<file path="config.mk">
export PLATFORM = ihp-sg13g2
export DESIGN_NAME = frame_bcd_counter
export DESIGN_NICKNAME = d
export VERILOG_FILES = /design/src/rtl/frame_bcd_counter_pkg.sv /design/src/rtl/bcd_digit_cell.sv /design/src/rtl/frame_bcd_counter.sv
export SDC_FILE = /design/constraint.sdc
export NUM_CORES = 1
export LEC_CHECK = 0
export ABC_AREA = 1
export ABC_CLOCK_PERIOD_IN_PS = 1500
export BUFFER_PORTS_ARGS = -buffer_cell sg13g2_buf_2
export CORE_MARGIN = 25
export CORE_UTILIZATION = 53
export DETAILED_ROUTE_END_ITERATION = 8
export PLACE_DENSITY = 0.81
export SLEW_MARGIN = 25
export SYNTH_ARGS = -nofsm -noshare
export SYNTH_HDL_FRONTEND = slang
export SYNTH_SLANG_ARGS = --single-unit
export TNS_END_PERCENT = 30
</file>
<file path="constraint.sdc">
create_clock -name i_clk -period 1.5 [get_ports i_clk]
set_clock_uncertainty 0.2 [all_clocks]
set_input_delay 0.15 -clock i_clk [delete_from_list [all_inputs] [get_ports i_clk]]
set_output_delay 0.15 -clock i_clk [all_outputs]
set_load 0.03 [all_outputs]
</file>
<file path="src/rtl/frame_bcd_counter_pkg.sv">
// Shared video constants used by the sync generator, the digit renderer and the
// frame BCD counter.
package frame_bcd_counter_pkg;

  // Bits per BCD digit and the largest legal digit value.
  localparam int unsigned          BcdWidth = 4;
  localparam logic [BcdWidth-1:0] BcdMax   = 4'd9;

  // Width of the beam position buses.
  localparam int unsigned PosWidth = 10;

  // First vertical blanking line; shared with the sync generator and renderer.
  localparam int unsigned VDisplayDefault = 480;

endpackage

</file>
<file path="src/rtl/bcd_digit_cell.sv">
// One BCD digit of the frame counter.
//
// Ports:
//   clk_i    pixel clock
//   rst_i    synchronous active-high reset
//   clear_i  synchronous clear to 0 (beats carry_i)
//   carry_i  increment request from the digit below
//   digit_o  registered digit value, 0..9
//   carry_o  increment request to the digit above (digit is 9 and carry_i)
module bcd_digit_cell
  import frame_bcd_counter_pkg::*;
(
  input  logic                clk_i,
  input  logic                rst_i,
  input  logic                clear_i,
  input  logic                carry_i,
  output logic [BcdWidth-1:0] digit_o,
  output logic                carry_o
);

  logic [BcdWidth-1:0] digit_q, digit_d;

  always_comb begin
    digit_d = digit_q;
    if (clear_i) begin
      digit_d = '0;
    end else if (carry_i) begin
      digit_d = (digit_q == BcdMax) ? '0 : digit_q + 1'b1;
    end
  end

  always_ff @(posedge clk_i) begin
    if (rst_i) begin
      digit_q <= '0;
    end else begin
      digit_q <= digit_d;
    end
  end

  assign digit_o = digit_q;
  // Combinational ripple so a multi-digit carry settles within one cycle.
  assign carry_o = carry_i && (digit_q == BcdMax);

endmodule

</file>
<file path="src/rtl/frame_bcd_counter.sv">
// Frame-driven BCD counter feeding the bitmapped digit renderer.
// A frame tick fires on the edge ending the cycle where the beam sits at
// (H_TRIGGER, V_DISPLAY), i.e. at the start of vertical blanking. Every
// FRAMES_PER_COUNT enabled ticks the BCD count increments by one, so digit
// changes are never visible mid-frame.
//
// Ports:
//   i_clk         pixel clock shared with the sync generator
//   i_rst         synchronous active-high reset
//   i_hpos        beam horizontal position
//   i_vpos        beam vertical position
//   i_enable      low: prescaler and digits hold (ticks still fire)
//   i_clear       synchronous clear of digits and prescaler
//   o_digits      BCD count, digit 0 in [3:0], least significant
//   o_frame_tick  one-cycle pulse per frame
//   o_overflow    one-cycle pulse when the count wraps from all 9s to all 0s
module frame_bcd_counter
  import frame_bcd_counter_pkg::*;
#(
  parameter int unsigned NUM_DIGITS       = 4,
  parameter int unsigned FRAMES_PER_COUNT = 60,
  parameter int unsigned V_DISPLAY        = VDisplayDefault,
  parameter int unsigned H_TRIGGER        = 0
) (
  input  logic                           i_clk,
  input  logic                           i_rst,
  input  logic [PosWidth-1:0]            i_hpos,
  input  logic [PosWidth-1:0]            i_vpos,
  input  logic                           i_enable,
  input  logic                           i_clear,
  output logic [BcdWidth*NUM_DIGITS-1:0] o_digits,
  output logic                           o_frame_tick,
  output logic                           o_overflow
);

  localparam int unsigned PsWidth =
      (FRAMES_PER_COUNT > 1) ? $clog2(FRAMES_PER_COUNT) : 1;
  localparam logic [PsWidth-1:0]  PsMax = PsWidth'(FRAMES_PER_COUNT - 1);
  localparam logic [PosWidth-1:0] HTrig = PosWidth'(H_TRIGGER);
  localparam logic [PosWidth-1:0] VTrig = PosWidth'(V_DISPLAY);

  logic               match;
  logic               advance;
  logic               rollover;
  logic [PsWidth-1:0] ps_q, ps_d;
  logic               tick_q;
  logic               overflow_q, overflow_d;
  logic [NUM_DIGITS:0] carry;

  assign match    = (i_hpos == HTrig) && (i_vpos == VTrig);
  assign advance  = match && i_enable;
  assign rollover = advance && (ps_q == PsMax);

  always_comb begin
    ps_d = ps_q;
    if (i_clear) begin
      ps_d = '0;
    end else if (advance) begin
      ps_d = (ps_q == PsMax) ? '0 : ps_q + 1'b1;
    end
  end

  // Carry out of the top digit means every digit was 9: the count wraps.
  assign overflow_d = carry[NUM_DIGITS] && !i_clear;

  always_ff @(posedge i_clk) begin
    if (i_rst) begin
      ps_q       <= '0;
      tick_q     <= 1'b0;
      overflow_q <= 1'b0;
    end else begin
      ps_q       <= ps_d;
      tick_q     <= match;
      overflow_q <= overflow_d;
    end
  end

  assign carry[0] = rollover;

  for (genvar g = 0; g < NUM_DIGITS; g++) begin : g_digit
    bcd_digit_cell u_cell (
      .clk_i   (i_clk),
      .rst_i   (i_rst),
      .clear_i (i_clear),
      .carry_i (carry[g]),
      .digit_o (o_digits[g*BcdWidth +: BcdWidth]),
      .carry_o (carry[g+1])
    );
  end

  assign o_frame_tick = tick_q;
  assign o_overflow   = overflow_q;

endmodule

</file>
==> results.cfg, run 1 <==
[run_status]
status = complete, no violations

[drt]
ant_nets = 0
viasPerCell = 5.128
dr.first_iter.drc_count = 98
wl_um = 5133
wl_per_cell_um = 18.73
drc_errors = 0
drt-pass1-iter-count = 4
vias = 1405

[layout]
antenna_cells = 0
n_fill_cell = 261
multiInputGateArea_um2 = 1314
seq_area_um2 = 1176
layout-drive-gt1-share = 0.2445
area_delta_synth_final_pct = 28.12
nets = 300

[global_route]
grt_overflow = 0
grt.total_usage = 0.05239
grt_start_max_net_pins = 9
grt_pass1_wl_um = 8373
antenna_found_initial = 0
first_global_vias = 1423

[sta]
setup_viol = 0
worst_pin_slew_ns = 0.2323
max_slew_margin = 0.9074
timing.fmax_mhz = 738.7
hold_ws_ns = 0.02547
fanout_violations = 0
final_max_slew_viol_count = 0
hold_viol = 0
min_period_over_period = 0.9025
layout_min_cycle_time_ns = 1.354

[worst_setup_path]
crit_type = register to register
cp-end-kind = register
r2r-end = g_digit[2].u_cell.digit_o[1]$_SDFFE_PP0P_
r2r_setup_slack_ns = 0.15
critical-path-slowest-cell = dfrbpq_1
start_kind = register
worstPathMaxFanout = 6
required_ns = 1.38
ff2ff_path_depth = 8
crit-reg2reg-launch = ps_q[3]$_SDFFE_PP0P_
cpPeakStageDelay_ns = 0.20
cp_cell_sequence = nand3_1 -> nor3_2 -> nand4_1 -> nor3_2 -> buf_2 -> nor2_1 -> nand2_1 -> nand2_1
arrival_ns = 1.23

[logic_synthesis]
syn_area_um2 = 2620
yosys.cell_types.count = 23
synth_seq_cells = 24
synthFlopType = dfrbpq_1
syn_inst = 191
syn_avg_cell_area_um2 = 13.72
synth.yosys.seq_area_share = 0.4488
yosys_warnings = 1

[power]
leakage_nw = 96.48
power_density_nw_per_um2 = 349.4
vdd.ir_drop.worst_uv = 2564
power_mw = 1.173

[die]
die_y_um = 120.3
core_um2 = 4736
die_area_um2 = 14470
tap_cells = 0
die_x_um = 120.3
initial_utilization = 0.5533
ioPinCount = 42
num_rows = 18

[placed_design]
portBuffers = 41
place_hpwl_um = 4288
routabilityCongestion = 0.5527

[worst_hold_path]
hold_path_class = input port to register
hold_start = i_clear
hold_depth = 4
holdPathEnd = ps_q[5]$_SDFFE_PP0P_

[cts]
tritoncts = built
cts-buffers-inserted = 5
cts_buffer_depth = 2
htree_levels = 2
clk_root_buffer_cell = buf_4
cts_num_sinks = 24
clk_latency_ns = 0.19
clk_pin_slew_ns = 0.05

[flow_run]
drv_cap = 0
## area by class of cell
type | count | share of cell area
Multi-Input combinational cell | 143 | 0.3914
Timing Repair Buffer | 56 | 0.1486
Tie cell | 24 | 0.05189
Clock buffer | 5 | 0.02162
Inverter | 22 | 0.03622
Sequential cell | 24 | 0.3503
## worst max path at each step
stage / cells after the start / start / endpoint
floorplan: 4 / g_digit[0].u_cell.digit_o[0]$_SDFFE_PP0P_ / g_digit[3].u_cell.digit_o[1]$_SDFFE_PP0P_
global placement: 10 / i_hpos[0] / ps_q[3]$_SDFFE_PP0P_
detailed placement: 10 / i_hpos[2] / ps_q[3]$_SDFFE_PP0P_
CTS: 8 / ps_q[0]$_SDFFE_PP0P_ / g_digit[1].u_cell.digit_o[3]$_SDFFE_PP0P_
global route: 7 / ps_q[3]$_SDFFE_PP0P_ / o_overflow$_SDFF_PP0_
finish: 8 / ps_q[3]$_SDFFE_PP0P_ / g_digit[2].u_cell.digit_o[1]$_SDFFE_PP0P_
## sequential cells by signal, summed over array words and instances, names as in the netlist
register	count
g_digit.u_cell.digit_o	16
o_frame_tick	1
o_overflow	1
ps_q	6
## cells by family (layout without fill, tap and decap cells)
| group | Yosys count | count (layout) | synth area share |
|---|---|---|---|
| AND/OR/NAND/NOR | 122 | 122 | 0.4169 |
| flip-flops | 24 | 24 | 0.4488 |
| buffers and inverters | 23 | 83 | 0.04848 |
| AO/OA/AOI/OAI | 16 | 16 | 0.05540 |
| XOR/XNOR | 5 | 5 | 0.02770 |
| other | 1 | 24 | 0.002770 |
## per-layer routing
| layer | track usage | wire (um) | up-vias | share of wire |
|---|---|---|---|---|
| Metal1 | - | - | 790 | - |
| Metal5 | 0 | 0 | - | 0 |
| Metal2 | 0.1294 | 2610 | 599 | 0.51 |
| Metal4 | 0 | 89 | 0 | 0.017 |
| Metal3 | 0.08522 | 2432 | 16 | 0.47 |
## repair_timing
item                                    4_1_cts  5_1_grt
setup buffers                                 0        2
hold buffers                                  1        0
resized for setup                             0        3
hold endpoints to repair                      1        0
endpoints found under the setup margin        0       11
## placed cells by master (no fill, tap or decap), drive strengths merged, types with 2 or more instances in the layout
cell type  instances
buf               60
nor2              41
nand2             28
dfrbpq            24
tiehi             24
inv               22
nor3              14
nand3             12
a21oi             10
nor2b              9
nand4              8
o21ai              6
xnor2              4
and2               3
nor4               3
nand2b             2
and3               2
## where the power goes
group,internal [mW],switching [mW]
sequential,0.863,0.00000000637
clock,0.123,0.134
combinational,0.0259,0.0273
## critical path: cells and delay by family (launching register included)
family,cells,cell delay [ns]
and+or+nand+nor,7,0.72
buffers and inverters,1,0.13
DFF,1,0.20
## synthesized netlist by cell type (6+ instances only)
cell      count  area share
dfrbpq_1     24        0.45
inv_1        22       0.046
nand3_1      12       0.042
nor3_1       10       0.035
o21ai_1       6       0.021
nor2_2        7       0.029
a21oi_1      10       0.035
nor2_1       34       0.094
nand4_1       8       0.033
nand2_1      24       0.066
nor2b_1       8       0.028
## through the flow
step	std cells	area [um^2]	setup TNS (ns)	worst slack [ns]	utilization
finish	274	3357	0	0.1463	0.7088
global route	274	3357	-0.03570	-0.01263	0.7088
CTS	272	3335	0	0.09643	0.7042
detailed placement	266	3246	0	0.02630	0.6854
global placement	266	3246	0	0.06382	0.6854
floorplan	214	2787	0	0.2053	-
No activity file was read; power rests on OpenSTA's default activity.
==> run 2: changes to the inputs <==
--- a/config.mk
+++ b/config.mk
@@ -8,6 +8,7 @@
 export ABC_AREA = 1
 export ABC_CLOCK_PERIOD_IN_PS = 1500
 export BUFFER_PORTS_ARGS = -buffer_cell sg13g2_buf_2
+export CORE_ASPECT_RATIO = 1.1
 export CORE_MARGIN = 25
 export CORE_UTILIZATION = 53
 export DETAILED_ROUTE_END_ITERATION = 8
==> results.cfg, run 2 (synthesis results as in run 1) <==
[run_status]
status = complete, no violations

[die]
initial_utilization = 0.5507
die_y_um = 123.7
num_rows = 19
die_area_um2 = 14480
ioPinCount = 42
die_x_um = 117.0
tap_cells = 0
core_um2 = 4757

[layout]
multiInputGateArea_um2 = 1314
n_fill_cell = 274
layout_commonest_cell = buf_2
antenna_cells = 0
area_delta_synth_final_pct = 27.91
largest_reg_flops = 16
mostFrequentLayoutCells = buf_2 (42), nor2_1 (34), dfrbpq_1 (24), tiehi (24), nand2_1 (23)
seq_area_um2 = 1176
nets = 298
layout-drive-gt1-share = 0.2463

[worst_hold_path]
hold_path_class = input port to register

[sta]
hold_ws_ns = 0.02402
final_max_slew_viol_count = 0
timing.fmax_mhz = 719.9
grt_setup_unrepaired = false
hold_viol = 0
fanout_violations = 0
worst_pin_slew_ns = 0.2651
tns_ns = 0
setup_viol = 0
min_period_over_period = 0.9260
max_slew_margin = 0.8943
layout_min_cycle_time_ns = 1.389

[power]
power_density_nw_per_um2 = 351.3
pwr-share-seq = 0.733
p_switching_uw = 166.2
leakage_nw = 95.91
p_comb_frac = 0.045
switching_share = 0.1412
p_clk_frac = 0.222
intPower_mw = 1.011
vdd.ir_drop.worst_uv = 2933

[worst_setup_path]
worstPathMaxFanout = 8
cpPeakStageDelay_ns = 0.22
critical-path-slowest-cell = dfrbpq_1
crit_family = simple AND/OR/NAND/NOR gates
start_kind = register
required_ns = 1.37
cp_cell_sequence = nand2_1 -> nor3_2 -> nand4_1 -> nor3_2 -> buf_8 -> nand4_1 -> nand2_1
arrival_ns = 1.26
crit_type = register to register
cp_num_buf_inv = 1
cp-end-kind = register

[cts]
postCtsSetupRepairBufs = 0
clk_pin_slew_ns = 0.05
cts_buffer_depth = 2
clk_latency_ns = 0.20
tritoncts = built
htree_levels = 2
cts-buffers-inserted = 5
cts_num_sinks = 24
clk_root_buffer_cell = buf_4

[flow_run]
drv_cap = 0

[drt]
drc_errors = 0
viasPerCell = 5.085
drt-pass1-iter-count = 4
wl_um = 5529
vias = 1383
wl_per_cell_um = 20.33
dr.first_iter.drc_count = 92
ant_nets = 0

[global_route]
antenna_found_initial = 0
grt_overflow = 0
grt_pass1_wl_um = 8719
grt_start_max_net_pins = 9
grt.total_usage = 0.05337
first_global_vias = 1423

[placed_design]
place_hpwl_um = 4517
routabilityCongestion = 0.5384
portBuffers = 41
## run 2: changes by cell type in the layout (fill, tap and decap cells not counted)
cell   change
buf_8      +1
buf_4      -1
buf_1      -2
## run 2: timing repair
| item | CTS | global route |
|---|---|---|
| hold buffers | 1 | 0 |
| hold endpoints to repair | 1 | 0 |
| setup endpoints to repair | 0 | 6 |
| resized for setup | 0 | 2 |
## run 2: cell type report
type	count	share of cell area
sequential	24	0.3508
timing repair buffer	54	0.1473
inverter	22	0.03628
clock buffer	5	0.02166
tie	24	0.05198
multi-input combinational	143	0.3920
## run 2: per-stage QoR
stage | instance area, um^2 | std cells | power, mW | setup slack, ns | util
floorplan | 2787 | 214 | 0.8964 | 0.2053 | -
global placement | 3257 | 266 | 0.9233 | 0.01602 | 0.6846
detailed placement | 3257 | 266 | 0.9247 | 0.007232 | 0.6846
CTS | 3346 | 272 | 1.184 | 0.08591 | 0.7033
global route | 3351 | 272 | 1.211 | 0.01306 | 0.7044
finish | 3351 | 272 | 1.177 | 0.1110 | 0.7044
## run 2: path summary, 6_finish.rpt
| check | startpoint | end | slack (ns) | depth (start not counted) |
|---|---|---|---|---|
| worst max-delay path | ps_q[5]$_SDFFE_PP0P_ | g_digit[3].u_cell.digit_o[3]$_SDFFE_PP0P_ | 0.11 | 7 |
| worst min-delay path | i_hpos[9] | o_frame_tick$_SDFF_PP0_ | 0.02 | 6 |
| worst max register to register | ps_q[5]$_SDFFE_PP0P_ | g_digit[3].u_cell.digit_o[3]$_SDFFE_PP0P_ | 0.11 | 7 |
| worst min register to register | g_digit[3].u_cell.digit_o[3]$_SDFFE_PP0P_ | g_digit[3].u_cell.digit_o[3]$_SDFFE_PP0P_ | 0.12 | 2 |
## run 2: routing by layer
| metal | track usage | up-vias | wire, um |
|---|---|---|---|
| Metal3 | 0.07399 | 17 | 2114 |
| Metal4 | 0 | 0 | 104 |
| Metal5 | 0 | - | 0 |
| Metal1 | - | 784 | - |
| Metal2 | 0.1485 | 582 | 3310 |
## run 2: power groups by stage
stage	logic, mW	clock network, mW	registers (mW)
6_report	0.0533	0.261	0.862
5_1_grt	0.0594	0.290	0.861
4_1_cts	0.0522	0.270	0.862
3_5_place_dp	0.0505	0	0.874
3_3_place_gp	0.0492	0	0.874
2_1_floorplan	0.0222	0	0.874
## run 2: tightest hold or removal path, cell delays in order
cell and delay (ns):
buf_2 0.05, nor2_1 0.03, nand2_2 0.05, nor3_2 0.04
nand2_1 0.04, nor2_1 0.03
==> run 3: changes to the inputs <==
--- a/config.mk
+++ b/config.mk
@@ -10,9 +10,10 @@
 export BUFFER_PORTS_ARGS = -buffer_cell sg13g2_buf_2
 export CORE_ASPECT_RATIO = 1.1
 export CORE_MARGIN = 25
-export CORE_UTILIZATION = 53
+export CORE_UTILIZATION = 55
+export CTS_BUF_LIST = sg13g2_buf_8
 export DETAILED_ROUTE_END_ITERATION = 8
-export PLACE_DENSITY = 0.81
+export PLACE_DENSITY = 0.83
 export SLEW_MARGIN = 25
 export SYNTH_ARGS = -nofsm -noshare
 export SYNTH_HDL_FRONTEND = slang
==> results.cfg, run 3 (synthesis results as in run 1) <==
[global_route]
grt_start_max_net_pins = 9
first_global_vias = 1339
grt_pass1_wl_um = 8424
antenna_found_initial = 0
grt_overflow = 0
grt.total_usage = 0.05373

[sta]
timing.fmax_mhz = 722.4
final_max_slew_viol_count = 0
fin_ws_ns = 0.1157
tns_ns = 0
worst_pin_slew_ns = 0.2740
max_slew_margin = 0.8907
hold_viol = 0
setup_viol = 0
min_period_over_period = 0.9228
layout_min_cycle_time_ns = 1.384
fanout_violations = 0
grt_setup_unrepaired = true

[cts]
cts_num_sinks = 24
clk_latency_ns = 0.14
clk_root_buffer_cell = buf_8
cts_buffer_depth = 2
cts-buffers-inserted = 5
clk_pin_slew_ns = 0.03
htree_levels = 2
tritoncts = built

[drt]
dr.first_iter.drc_count = 91
viasPerCell = 5.052
vias = 1369
wl_um = 5422
drt-pass1-iter-count = 4
dr_wl_metal3_um = 1906
drc_errors = 0
ant_nets = 0
routed-wl-metal4_um = 138
wl_per_cell_um = 20.01
wl_metal2_um = 3377

[worst_setup_path]
cpPeakStageDelay_ns = 0.22
cp_cell_sequence = nand2_1 -> nor3_2 -> nand4_1 -> nor3_2 -> buf_2 -> nand4_1 -> nand2_1
start_kind = register
cp-end-kind = register
crit_type = register to register
r2r-end = g_digit[3].u_cell.digit_o[3]$_SDFFE_PP0P_
cp_num_buf_inv = 1
crit_family = simple AND/OR/NAND/NOR gates
worstPathMaxFanout = 5
required_ns = 1.32
arrival_ns = 1.20
crit-reg2reg-launch = ps_q[4]$_SDFFE_PP0P_
r2r_setup_slack_ns = 0.12
critical-path-slowest-cell = dfrbpq_1
ff2ff_path_depth = 7

[die]
core_um2 = 4442
initial_utilization = 0.5899
die_area_um2 = 14170
die_y_um = 122.4
ioPinCount = 42
die_x_um = 115.8
tap_cells = 0
num_rows = 18

[power]
p_clk_frac = 0.301
intPower_mw = 1.137
p_comb_frac = 0.041
leakage_nw = 79.97
power_density_nw_per_um2 = 389.8
p_switching_uw = 178.7
pwr-share-seq = 0.658
vdd.ir_drop.worst_uv = 3681
switching_share = 0.1358

[layout]
final_cells = 271
antenna_cells = 0
largest_reg_flops = 16
layout_commonest_cell = buf_2
area_delta_synth_final_pct = 28.88
layout-drive-gt1-share = 0.2472
final_util = 0.7602
multiInputGateArea_um2 = 1317
n_fill_cell = 219
nets = 297
mostFrequentLayoutCells = buf_2 (42), nor2_1 (33), dfrbpq_1 (24), tiehi (24), nand2_1 (23)
seq_area_um2 = 1176

[placed_design]
portBuffers = 41
dp_slack_ns = -0.007909
routabilityCongestion = 0.4661
dp.cells = 264
place_hpwl_um = 4510

[run_status]
status = complete, no violations

[worst_hold_path]
hold_start = i_hpos[9]
hold_depth = 6
hold_path_class = input port to register
holdPathEnd = o_frame_tick$_SDFF_PP0_

[flow_run]
drv_cap = 0
run 3: how the worst max path moves through the flow:
stage | from | end | slack, ns | cells past startpoint
finish | ps_q[4]$_SDFFE_PP0P_ | g_digit[3].u_cell.digit_o[3]$_SDFFE_PP0P_ | 0.12 | 7
global route | g_digit[0].u_cell.digit_o[1]$_SDFFE_PP0P_ | g_digit[2].u_cell.digit_o[3]$_SDFFE_PP0P_ | -0.02 | 7
floorplan | g_digit[0].u_cell.digit_o[0]$_SDFFE_PP0P_ | g_digit[3].u_cell.digit_o[1]$_SDFFE_PP0P_ | 0.21 | 4
CTS | ps_q[0]$_SDFFE_PP0P_ | g_digit[3].u_cell.digit_o[3]$_SDFFE_PP0P_ | 0.05 | 7
detailed placement | i_vpos[7] | g_digit[1].u_cell.digit_o[1]$_SDFFE_PP0P_ | -0.008 | 10
global placement | i_vpos[7] | g_digit[1].u_cell.digit_o[1]$_SDFFE_PP0P_ | 0.005 | 10
run 3: repair_timing:
action	4_1_cts	5_1_grt
setup endpoints to repair	0	10
setup buffers	0	1
resized for setup	0	4
hold endpoints to repair	1	0
hold buffers	1	0
run 3: area by class of cell:
type	count	share of cell area
multi-input combinational	143	0.3901
inverter	22	0.03600
timing repair buffer	53	0.1392
clock buffer	5	0.03493
sequential	24	0.3482
tie	24	0.05159
run 3: metrics by stage:
stage	hold WS (ns)	power, mW	instance area [um^2]
after detailed placement	0.08172	0.9246	3224
final	0.08476	1.316	3377
after global routing	0.1015	1.350	3377
after floorplan	0.005853	0.8964	2787
after CTS	0.07761	1.323	3358
after global placement	0.07679	0.9240	3224
run 3: power by group through the flow:
stage	Clock [mW]	Combinational (mW)	Sequential [mW]
6_report	0.396	0.0534	0.866
5_1_grt	0.425	0.0596	0.866
4_1_cts	0.404	0.0521	0.866
3_5_place_dp	0	0.0505	0.874
3_3_place_gp	0	0.0498	0.874
2_1_floorplan	0	0.0222	0.874
run 3: worst min-delay path: cells and delay by family:
kind,cells,cell delay (ns)
buf+inv,1,0.05
simple gates,5,0.18
run 3: layer usage:
layer | share of wire | vias up | global-route usage
Metal2 | 0.62 | 561 | 0.1603
Metal3 | 0.35 | 26 | 0.06785
Metal1 | - | 782 | -
Metal4 | 0.025 | 0 | 0.001028
Metal5 | 0 | - | 0
